<file path="config.mk">
export PLATFORM = asap7
export DESIGN_NAME = hls_deadlock_watchdog_ctrl_flat
export DESIGN_NICKNAME = d
export VERILOG_FILES = /design/src/rtl/hls_deadlock_watchdog_ctrl_pkg.sv /design/src/rtl/hls_deadlock_watchdog_ctrl_if.sv /design/src/rtl/hls_deadlock_first_chan_enc.sv /design/src/rtl/hls_deadlock_watchdog_ctrl.sv /design/src/flat_wrapper.sv
export SDC_FILE = /design/constraint.sdc
export NUM_CORES = 1
export LEC_CHECK = 0
export BUFFER_PORTS_ARGS = -buffer_cell BUFx3_ASAP7_75t_R
export CAP_MARGIN = 20
export CELL_PAD_IN_SITES_DETAIL_PLACEMENT = 0
export CELL_PAD_IN_SITES_GLOBAL_PLACEMENT = 1
export CORE_MARGIN = 1
export CORE_UTILIZATION = 25
export CORNER = WC
export DETAILED_ROUTE_END_ITERATION = 16
export PLACE_DENSITY_LB_ADDON = 0.1
export SYNTH_ARGS = -nofsm -noshare
export SYNTH_HDL_FRONTEND = slang
export SYNTH_SLANG_ARGS = --single-unit
</file>
<file path="constraint.sdc">
# times in ps, capacitances in fF
create_clock -name clock -period 920 [get_ports clock]
set_input_delay 46 -clock clock [delete_from_list [all_inputs] [get_ports clock]]
set_output_delay 46 -clock clock [all_outputs]
set_load 5 [all_outputs]
</file>
<file path="src/rtl/hls_deadlock_watchdog_ctrl_pkg.sv">
// Shared types and helpers for the deadlock watchdog controller.
package hls_deadlock_pkg;

    typedef enum logic [2:0] {
        IDLE,
        SUSPECT,
        CONFIRM,
        REPORT,
        HOLD
    } state_e;

    localparam int EVT_W = 8;

    // Ceiling log2, usable in parameter expressions; clog2(1) = 0.
    function automatic int clog2(input int v);
        int r;
        r = 0;
        for (int i = 0; i < 31; i++) begin
            if ((1 << i) < v) r = i + 1;
        end
        return r;
    endfunction

endpackage

</file>
<file path="src/rtl/hls_deadlock_watchdog_ctrl_if.sv">
// Report channel from the watchdog to the debug/host side (valid/ready + payload).
interface hls_deadlock_watchdog_ctrl_if
    import hls_deadlock_pkg::*;
#(
    parameter int NUM_AXIS = 6,
    parameter int CNT_W    = 16,
    parameter int CHW      = clog2(NUM_AXIS + 1)
);
    logic                report_valid;
    logic                report_ready;
    logic [CHW-1:0]      report_chan;
    logic [NUM_AXIS-1:0] report_snapshot;
    logic [CNT_W-1:0]    report_time;

    // Watchdog side: produces the report.
    modport master (
        output report_valid,
        output report_chan,
        output report_snapshot,
        output report_time,
        input  report_ready
    );

    // Host side: consumes the report.
    modport slave (
        input  report_valid,
        input  report_chan,
        input  report_snapshot,
        input  report_time,
        output report_ready
    );
endinterface

</file>
<file path="src/rtl/hls_deadlock_first_chan_enc.sv">
// Lowest-set-bit encoder; returns N when no bit is set.
module hls_deadlock_first_chan_enc #(
    parameter int N = 6,
    parameter int W = 3
) (
    input  logic [N-1:0] vec_i,
    output logic [W-1:0] idx_o
);

    // Scan from the top down so the lowest set bit is the last one written.
    always_comb begin
        idx_o = W'(N);
        for (int i = N - 1; i >= 0; i--) begin
            if (vec_i[i]) idx_o = W'(i);
        end
    end

endmodule

</file>
<file path="src/rtl/hls_deadlock_watchdog_ctrl.sv">
// Qualifies the raw deadlock-monitor block flag into a confirmed, sticky
// deadlock event and hands a channel/time report to the host.
module hls_deadlock_watchdog_ctrl
    import hls_deadlock_pkg::*;
#(
    parameter int NUM_AXIS  = 6,
    parameter int NUM_INST  = 4,
    parameter int THRESHOLD = 16,
    parameter int CNT_W     = 16,
    parameter int CHW       = clog2(NUM_AXIS + 1)
) (
    input  logic                 clock,
    input  logic                 reset,
    input  logic                 enable,
    input  logic                 monitor_block,
    input  logic [NUM_AXIS-1:0]  axis_block_sigs,
    input  logic [NUM_INST-1:0]  inst_idle_sigs,
    input  logic                 clear,
    hls_deadlock_watchdog_ctrl_if.master rpt,
    output logic                 deadlock,
    output logic [EVT_W-1:0]     event_count
);

    state_e              state_q, state_d;
    logic [CNT_W-1:0]    qcnt_q, qcnt_d;
    logic [CNT_W-1:0]    ts_q;
    logic [NUM_AXIS-1:0] snap_q, snap_d;
    logic [NUM_AXIS-1:0] rpt_snap_q, rpt_snap_d;
    logic [CHW-1:0]      rpt_chan_q, rpt_chan_d;
    logic [CNT_W-1:0]    rpt_time_q, rpt_time_d;
    logic                dl_q, dl_d;
    logic [EVT_W-1:0]    evt_q, evt_d;
    logic [CHW-1:0]      first_chan;
    logic                blk;

    // A fully idle design cannot be deadlocked, whatever the monitor says.
    assign blk = enable & monitor_block & ~(&inst_idle_sigs);

    hls_deadlock_first_chan_enc #(
        .N (NUM_AXIS),
        .W (CHW)
    ) u_enc (
        .vec_i (snap_q),
        .idx_o (first_chan)
    );

    // Free-running timestamp; wraps naturally.
    always_ff @(posedge clock) begin
        if (reset) ts_q <= '0;
        else       ts_q <= ts_q + CNT_W'(1);
    end

    // State and datapath registers.
    always_ff @(posedge clock) begin
        if (reset) begin
            state_q    <= IDLE;
            qcnt_q     <= '0;
            snap_q     <= '0;
            rpt_snap_q <= '0;
            rpt_chan_q <= '0;
            rpt_time_q <= '0;
            dl_q       <= 1'b0;
            evt_q      <= '0;
        end else begin
            state_q    <= state_d;
            qcnt_q     <= qcnt_d;
            snap_q     <= snap_d;
            rpt_snap_q <= rpt_snap_d;
            rpt_chan_q <= rpt_chan_d;
            rpt_time_q <= rpt_time_d;
            dl_q       <= dl_d;
            evt_q      <= evt_d;
        end
    end

    // Next-state: qualify, confirm, report, hold; clear overrides everything
    // outside IDLE (including a confirm in flight, which is then not counted).
    always_comb begin
        state_d    = state_q;
        qcnt_d     = qcnt_q;
        snap_d     = snap_q;
        rpt_snap_d = rpt_snap_q;
        rpt_chan_d = rpt_chan_q;
        rpt_time_d = rpt_time_q;
        dl_d       = dl_q;
        evt_d      = evt_q;

        case (state_q)
            IDLE: begin
                if (blk) begin
                    state_d = SUSPECT;
                    qcnt_d  = CNT_W'(1);
                    snap_d  = axis_block_sigs;
                end
            end
            SUSPECT: begin
                if (!blk) begin
                    state_d = IDLE;
                    qcnt_d  = '0;
                    snap_d  = '0;
                end else begin
                    qcnt_d = qcnt_q + CNT_W'(1);
                    snap_d = snap_q | axis_block_sigs;
                    if (qcnt_q == CNT_W'(THRESHOLD - 1)) state_d = CONFIRM;
                end
            end
            CONFIRM: begin
                rpt_chan_d = first_chan;
                rpt_snap_d = snap_q;
                rpt_time_d = ts_q;
                dl_d       = 1'b1;
                evt_d      = (evt_q == '1) ? evt_q : evt_q + EVT_W'(1);
                state_d    = REPORT;
            end
            REPORT: begin
                if (rpt.report_ready) state_d = HOLD;
            end
            HOLD: begin
                state_d = HOLD;
            end
            default: state_d = IDLE;
        endcase

        if (clear && state_q != IDLE) begin
            state_d    = IDLE;
            qcnt_d     = '0;
            snap_d     = '0;
            rpt_snap_d = '0;
            rpt_chan_d = '0;
            rpt_time_d = '0;
            dl_d       = 1'b0;
            evt_d      = evt_q;
        end
    end

    assign rpt.report_valid    = (state_q == REPORT);
    assign rpt.report_chan     = rpt_chan_q;
    assign rpt.report_snapshot = rpt_snap_q;
    assign rpt.report_time     = rpt_time_q;
    assign deadlock            = dl_q;
    assign event_count         = evt_q;

endmodule

</file>
<file path="src/flat_wrapper.sv">
// flat-port wrapper written by rule: the top's interface ports become plain ports
module hls_deadlock_watchdog_ctrl_flat import hls_deadlock_pkg::*;
#(
    parameter int NUM_AXIS  = 6,
    parameter int NUM_INST  = 4,
    parameter int THRESHOLD = 16,
    parameter int CNT_W     = 16,
    parameter int CHW       = clog2(NUM_AXIS + 1)
)
  (clock, reset, enable, monitor_block, axis_block_sigs, inst_idle_sigs, clear, deadlock, event_count, rpt_report_valid, rpt_report_chan, rpt_report_snapshot, rpt_report_time, rpt_report_ready);
  hls_deadlock_watchdog_ctrl_if #(.NUM_AXIS(NUM_AXIS), .CNT_W(CNT_W), .CHW(CHW)) rpt_i ();
  input  logic clock;
  input  logic reset;
  input  logic enable;
  input  logic monitor_block;
  input  logic [NUM_AXIS-1:0] axis_block_sigs;
  input  logic [NUM_INST-1:0] inst_idle_sigs;
  input  logic clear;
  output logic deadlock;
  output logic [EVT_W-1:0] event_count;
  output wire logic [$bits(rpt_i.report_valid)-1:0] rpt_report_valid;
  output wire logic [$bits(rpt_i.report_chan)-1:0] rpt_report_chan;
  output wire logic [$bits(rpt_i.report_snapshot)-1:0] rpt_report_snapshot;
  output wire logic [$bits(rpt_i.report_time)-1:0] rpt_report_time;
  input wire logic [$bits(rpt_i.report_ready)-1:0] rpt_report_ready;
  assign rpt_report_valid = rpt_i.report_valid;
  assign rpt_report_chan = rpt_i.report_chan;
  assign rpt_report_snapshot = rpt_i.report_snapshot;
  assign rpt_report_time = rpt_i.report_time;
  assign rpt_i.report_ready = rpt_report_ready;
  hls_deadlock_watchdog_ctrl #(.NUM_AXIS(NUM_AXIS), .NUM_INST(NUM_INST), .THRESHOLD(THRESHOLD), .CNT_W(CNT_W), .CHW(CHW)) u_core (.clock(clock), .reset(reset), .enable(enable), .monitor_block(monitor_block), .axis_block_sigs(axis_block_sigs), .inst_idle_sigs(inst_idle_sigs), .clear(clear), .rpt(rpt_i), .deadlock(deadlock), .event_count(event_count));
endmodule
</file>
==> results of run 1 <==
## worst max-delay path, stage by stage, from the launching register on
cell      delay, ps
DFFHQNx1        123
AND3x1          134
BUFx3           114
AND5x1           77
OA21x2           33
## where the power goes
group / total (mW) / internal [mW] / switching (mW)
logic: 0.0148 / 0.00641 / 0.00783
registers: 0.0803 / 0.0785 / 0.00164
clock network: 0.0616 / 0.0351 / 0.0265
total: 0.157 / 0.120 / 0.0360
## path summary, 6_finish.rpt
kind / endpoint / slack, ps / start / cells past startpoint
max: u_core.rpt.report_chan[2] / 411 / u_core.state_q[0] / 4
min reg2reg: u_core.qcnt_q[3] / 99 / u_core.qcnt_q[3] / 2
max reg2reg: u_core.rpt.report_chan[2] / 411 / u_core.state_q[0] / 4
min: u_core.snap_q[4] / 9 / axis_block_sigs[4] / 3
## layout make-up
cell class | instances | area, sq um
timing repair buffer | 65 | 5.48
multi-input combinational | 207 | 21.8
sequential | 75 | 21.9
clock inverter | 2 | 0.146
inverter | 50 | 2.19
clock buffer | 12 | 2.00
fill | 910 | 135
tap | 102 | 2.97
## cells in the mapped netlist (all sizes together)
| cell | n |
|---|---|
| OR2 | 6 |
| XNOR2 | 2 |
| NOR3 | 1 |
| OR3 | 17 |
| AO22 | 6 |
| XOR2 | 13 |
| AND4 | 5 |
| AOI221 | 2 |
| INV | 50 |
| OAI21 | 12 |
| DFFHQN | 75 |
| NOR2 | 4 |
| AND3 | 21 |
| OA211 | 28 |
| NAND2 | 33 |
| BUF | 43 |
| AOI21 | 2 |
| OR4 | 11 |
| OR5 | 6 |
| AO21 | 5 |
| AND5 | 3 |
| OA21 | 9 |
| OAI22 | 1 |
| AND2 | 20 |
## cells by family (layout without fill, tap and decap cells)
kind of cell,after synthesis,in the layout,share of synthesized area
buffers and inverters,93,129,0.109
AND/OR/NAND/NOR,127,127,0.241
AO/OA/AOI/OAI,65,65,0.155
flip-flops,75,75,0.446
XOR/XNOR,15,15,0.0491
## registers in the layout, summed over array words and instances, names as in the netlist
signal and flops:
u_core.qcnt_q 16, u_core.deadlock 1, u_core.rpt.report_time 16, u_core.snap_q 6, u_core.event_count 8, u_core.rpt.report_chan 3
u_core.state_q 3, u_core.rpt.report_snapshot 6, u_core.ts_q 16
## routing by layer
layer,track usage,vias up,wire (microns)
M7,0,-,0
M1,-,1301,-
M5,0.0182,0,34
M4,0.0212,38,57
M6,0,0,0
M3,0.0796,107,403
M2,0.105,1682,423
## what timing repair did
item                                   in CTS  in global routing
hold buffers                                9                  4
endpoints found under the hold margin       9                  4
gates resized for setup                     0                  0
==> flow_metrics.tcl, run 1 <==
set metrics [dict create \
    status "complete, no violations" \
    routed-via-count 3128 \
    area.growth.synth_to_final_pct 15.2 \
    synth_top_area_share 0.446 \
    worst-path-max-fanout 34 \
    placedCellCount 486 \
    drtIter0Drc 98 \
    worst_pin_slew_ps 227 \
    die_w_microns 16.0 \
    criticalPathCategory "reg -> reg" \
    hp-class "in -> reg" \
    dr.pass1.iters 3 \
    htree_levels 3 \
    final_cell_mix "75 x DFFHQNx1, 51 x BUFx3, 50 x INVx1" \
    netlist-cell-type-count 28 \
    ys_seq_area_frac 0.446 \
    final_antenna_net_count 0 \
    synthesis.nets 391 \
    fin_skew_ps 6.33 \
    hold_violations 0 \
    finalSetupTns_ps 0 \
    final_common_cell "DFFHQNx1" \
    row_count 51 \
    cts_tree "built" \
    core-area_sq_um 192 \
    arrival_ps 582 \
    grt_start_max_net_pins 35 \
    place.port_buffers 50 \
    max-cap-violations 0 \
    die_area_sq_um 256 \
    clockBufferDepth 2 \
    worst_slack_ps 411 \
    n_antenna_cell 0 \
    rsz0062_at_grt "no" \
    place_area_sq_um 53.4 \
    total_power_mw 0.157 \
    p_per_area_mw_per_mm2 2780 \
    grt_pass1_vias 3029 \
    fp.dieH_microns 16.0 \
    hpwl_microns 656 \
    overflow 0 \
    cts_setup_buffers 0 \
    start_util 0.255 \
    clk_latency_ps 93 \
    final_util 0.294 \
    cts_sinks 75 \
    drive_above_1_share 0.392 \
    cts_root_buf "BUFx4" \
    wl_per_cell_microns 1.79 \
    max_slew_margin 0.290 \
    routed_wl_microns 919 \
    max_freq_mhz 1960 \
    mappedNetlistArea_sq_um 49.0 \
    path_clk_slew_ps 36 \
    syn_inst 375 \
    place_ws_ps 408 \
    ir_worst_vdd_mv 0.739 \
    synth.avg_cell_area_sq_um 0.131 \
    required_ps 993 \
    period_minus_slack_ps 509 \
    gp_congestion 0.504 \
    instances_no_fill 513 \
    numCtsBuffers 9 \
    endpoint_kind "flip-flop" \
    grt_use_total 0.0454 \
    netlist.top_cell.by_area "DFFHQNx1" \
    fin_crit_sh 0.553 \
    final_nets 424 \
    fin_area_sq_um 56.5 \
    hold_ws_ps 8.69 \
    netlist_top_cells_area "DFFHQNx1 45%, OA211x2 6.7%, BUFx2 6.4%" \
    critPathLaunchType "flip-flop" \
    ys_warn_count 1 \
    viasPerCell 6.10 \
    ios 51 \
    drc 0 \
    ys_ff_latch 75 \
    setup_viol 0 \
    p_leak_nw 784 \
    grt_first_pass_wirelength_microns 1470 \
    finalMaxSlewViolations 0 \
]
Power figures use the tool's default switching activity.
==> inputs of run 2 (changes only) <==
==> constraint.sdc (replaced) <==
# times in ps, capacitances in fF
create_clock -name clock -period 470 [get_ports clock]
set_input_delay 23.5 -clock clock [delete_from_list [all_inputs] [get_ports clock]]
set_output_delay 23.5 -clock clock [all_outputs]
set_load 5 [all_outputs]
==> flow_metrics.tcl, run 2 (synthesis results as in run 1) <==
set metrics [dict create \
    p_per_area_mw_per_mm2 5010 \
    numCtsBuffers 9 \
    start_util 0.255 \
    core-area_sq_um 192 \
    hold_violations 0 \
    hp-class "in -> reg" \
    cp_cell_sequence "OR5x2 -> OR4x2 -> BUFx2 -> OR4x1 -> NAND2x1 -> AND3x2" \
    worst_slack_ps 26.1 \
    finalSetupTns_ps 0 \
    cts_setup_buffers 0 \
    required_ps 541 \
    grt_use_total 0.0462 \
    cts_resized 0 \
    cts_sinks 75 \
    drtIter0Drc 70 \
    fp.dieH_microns 16.0 \
    viasPerCell 5.86 \
    fin_skew_ps 5.66 \
    routed-via-count 3183 \
    ios 51 \
    routed_wl_microns 936 \
    final_nets 453 \
    fill_cells 905 \
    crit_slowest_cell "OR5x2" \
    m2_length_microns 455 \
    top_layer "M5" \
    max-cap-violations 0 \
    wl_m3_microns 397 \
    grt_start_max_net_pins 27 \
    worst-path-max-fanout 5 \
    status "complete, no violations" \
    final_util 0.304 \
    cts_tree "built" \
    p_leak_nw 816 \
    clk_latency_ps 92 \
    setup_viol 0 \
    cts_root_buf "BUFx4" \
    ctsHoldBuffers 18 \
    dr.pass1.iters 4 \
    endpoint_kind "flip-flop" \
    total_power_mw 0.292 \
    fin_crit_sh 0.944 \
    finalMaxSlewViolations 0 \
    wl_per_cell_microns 1.72 \
    drc 0 \
    place.port_buffers 50 \
    criticalPathCategory "reg -> reg" \
    htree_levels 3 \
    die_area_sq_um 256 \
    worst_pin_slew_ps 221 \
    hold_ws_ps 11.1 \
    overflow 0 \
    critPathLaunchType "flip-flop" \
    path_clk_slew_ps 35 \
    clockBufferDepth 2 \
    row_count 51 \
    cp_num_buf_inv 1 \
    hpwl_microns 679 \
    path_delay_family "simple AND/OR/NAND/NOR gates" \
    arrival_ps 515 \
    grt_first_pass_wirelength_microns 1500 \
    n_antenna_cell 0 \
    drive_above_1_share 0.433 \
    final_common_cell "DFFHQNx1" \
    route.m4.wl_microns 54 \
    ir_worst_vdd_mv 1.16 \
    grt_pass1_vias 3165 \
    final_antenna_net_count 0 \
    cp_slowest_stage_delay_ps 91 \
    die_w_microns 16.0 \
    max_freq_mhz 2250 \
    period_minus_slack_ps 444 \
    place_ws_ps 26.7 \
    area.growth.synth_to_final_pct 18.9 \
    max_slew_margin 0.310 \
    gp_congestion 0.505 \
    rsz0062_at_grt "no" \
    final_cell_mix "75 x DFFHQNx1, 52 x BUFx3, 50 x INVx1" \
]
run 2: cell count changes in the layout (fill, tap and decap cells not counted):
cell | previous run | this run
INVx3 | 2 | 0
BUFx3 | 51 | 52
BUFx4f | 0 | 1
BUFx10 | 1 | 3
BUFx24 | 2 | 0
BUFx2 | 14 | 44
run 2: worst paths after layout:
path | from | endpoint | slack [ps] | cells past startpoint
worst max-delay path | u_core.ts_q[3] | u_core.ts_q[14] | 26 | 6
worst min-delay path | axis_block_sigs[0] | u_core.snap_q[0] | 11 | 4
worst max register to register | u_core.ts_q[3] | u_core.ts_q[14] | 26 | 6
worst min register to register | u_core.qcnt_q[3] | u_core.qcnt_q[3] | 100 | 2
run 2: metal layers:
layer,track usage,vias to the layer above
M7,0,-
M6,0,0
M5,0.0191,0
M4,0.0191,31
M3,0.0799,101
M2,0.110,1691
M1,-,1360
run 2: through the flow:
step	cells	area, sq um
finish	543	58.2
global route	543	58.2
CTS	543	58.2
detailed placement	510	55.1
global placement	510	55.1
floorplan	375	49.0
run 2: cell type report:
| class | count | area, sq um | share of cell area |
|---|---|---|---|
| Clock buffer | 15 | 1.79 | 0.0308 |
| Inverter | 50 | 2.19 | 0.0376 |
| Multi-Input combinational cell | 207 | 21.8 | 0.374 |
| Sequential cell | 75 | 21.9 | 0.376 |
| Tap cell | 102 | 2.97 | 0.0511 |
| Timing Repair Buffer | 94 | 7.61 | 0.131 |
run 2: report_power, final:
part	total, mW	switching (mW)	internal [mW]
Sequential	0.156	0.00224	0.154
Clock	0.104	0.0498	0.0540
Combinational	0.0315	0.0169	0.0141
run 2: tightest hold or removal path: stages:
cell and delay [ps]:
BUFx2 23, BUFx3 24, BUFx2 26, AO22x1 31
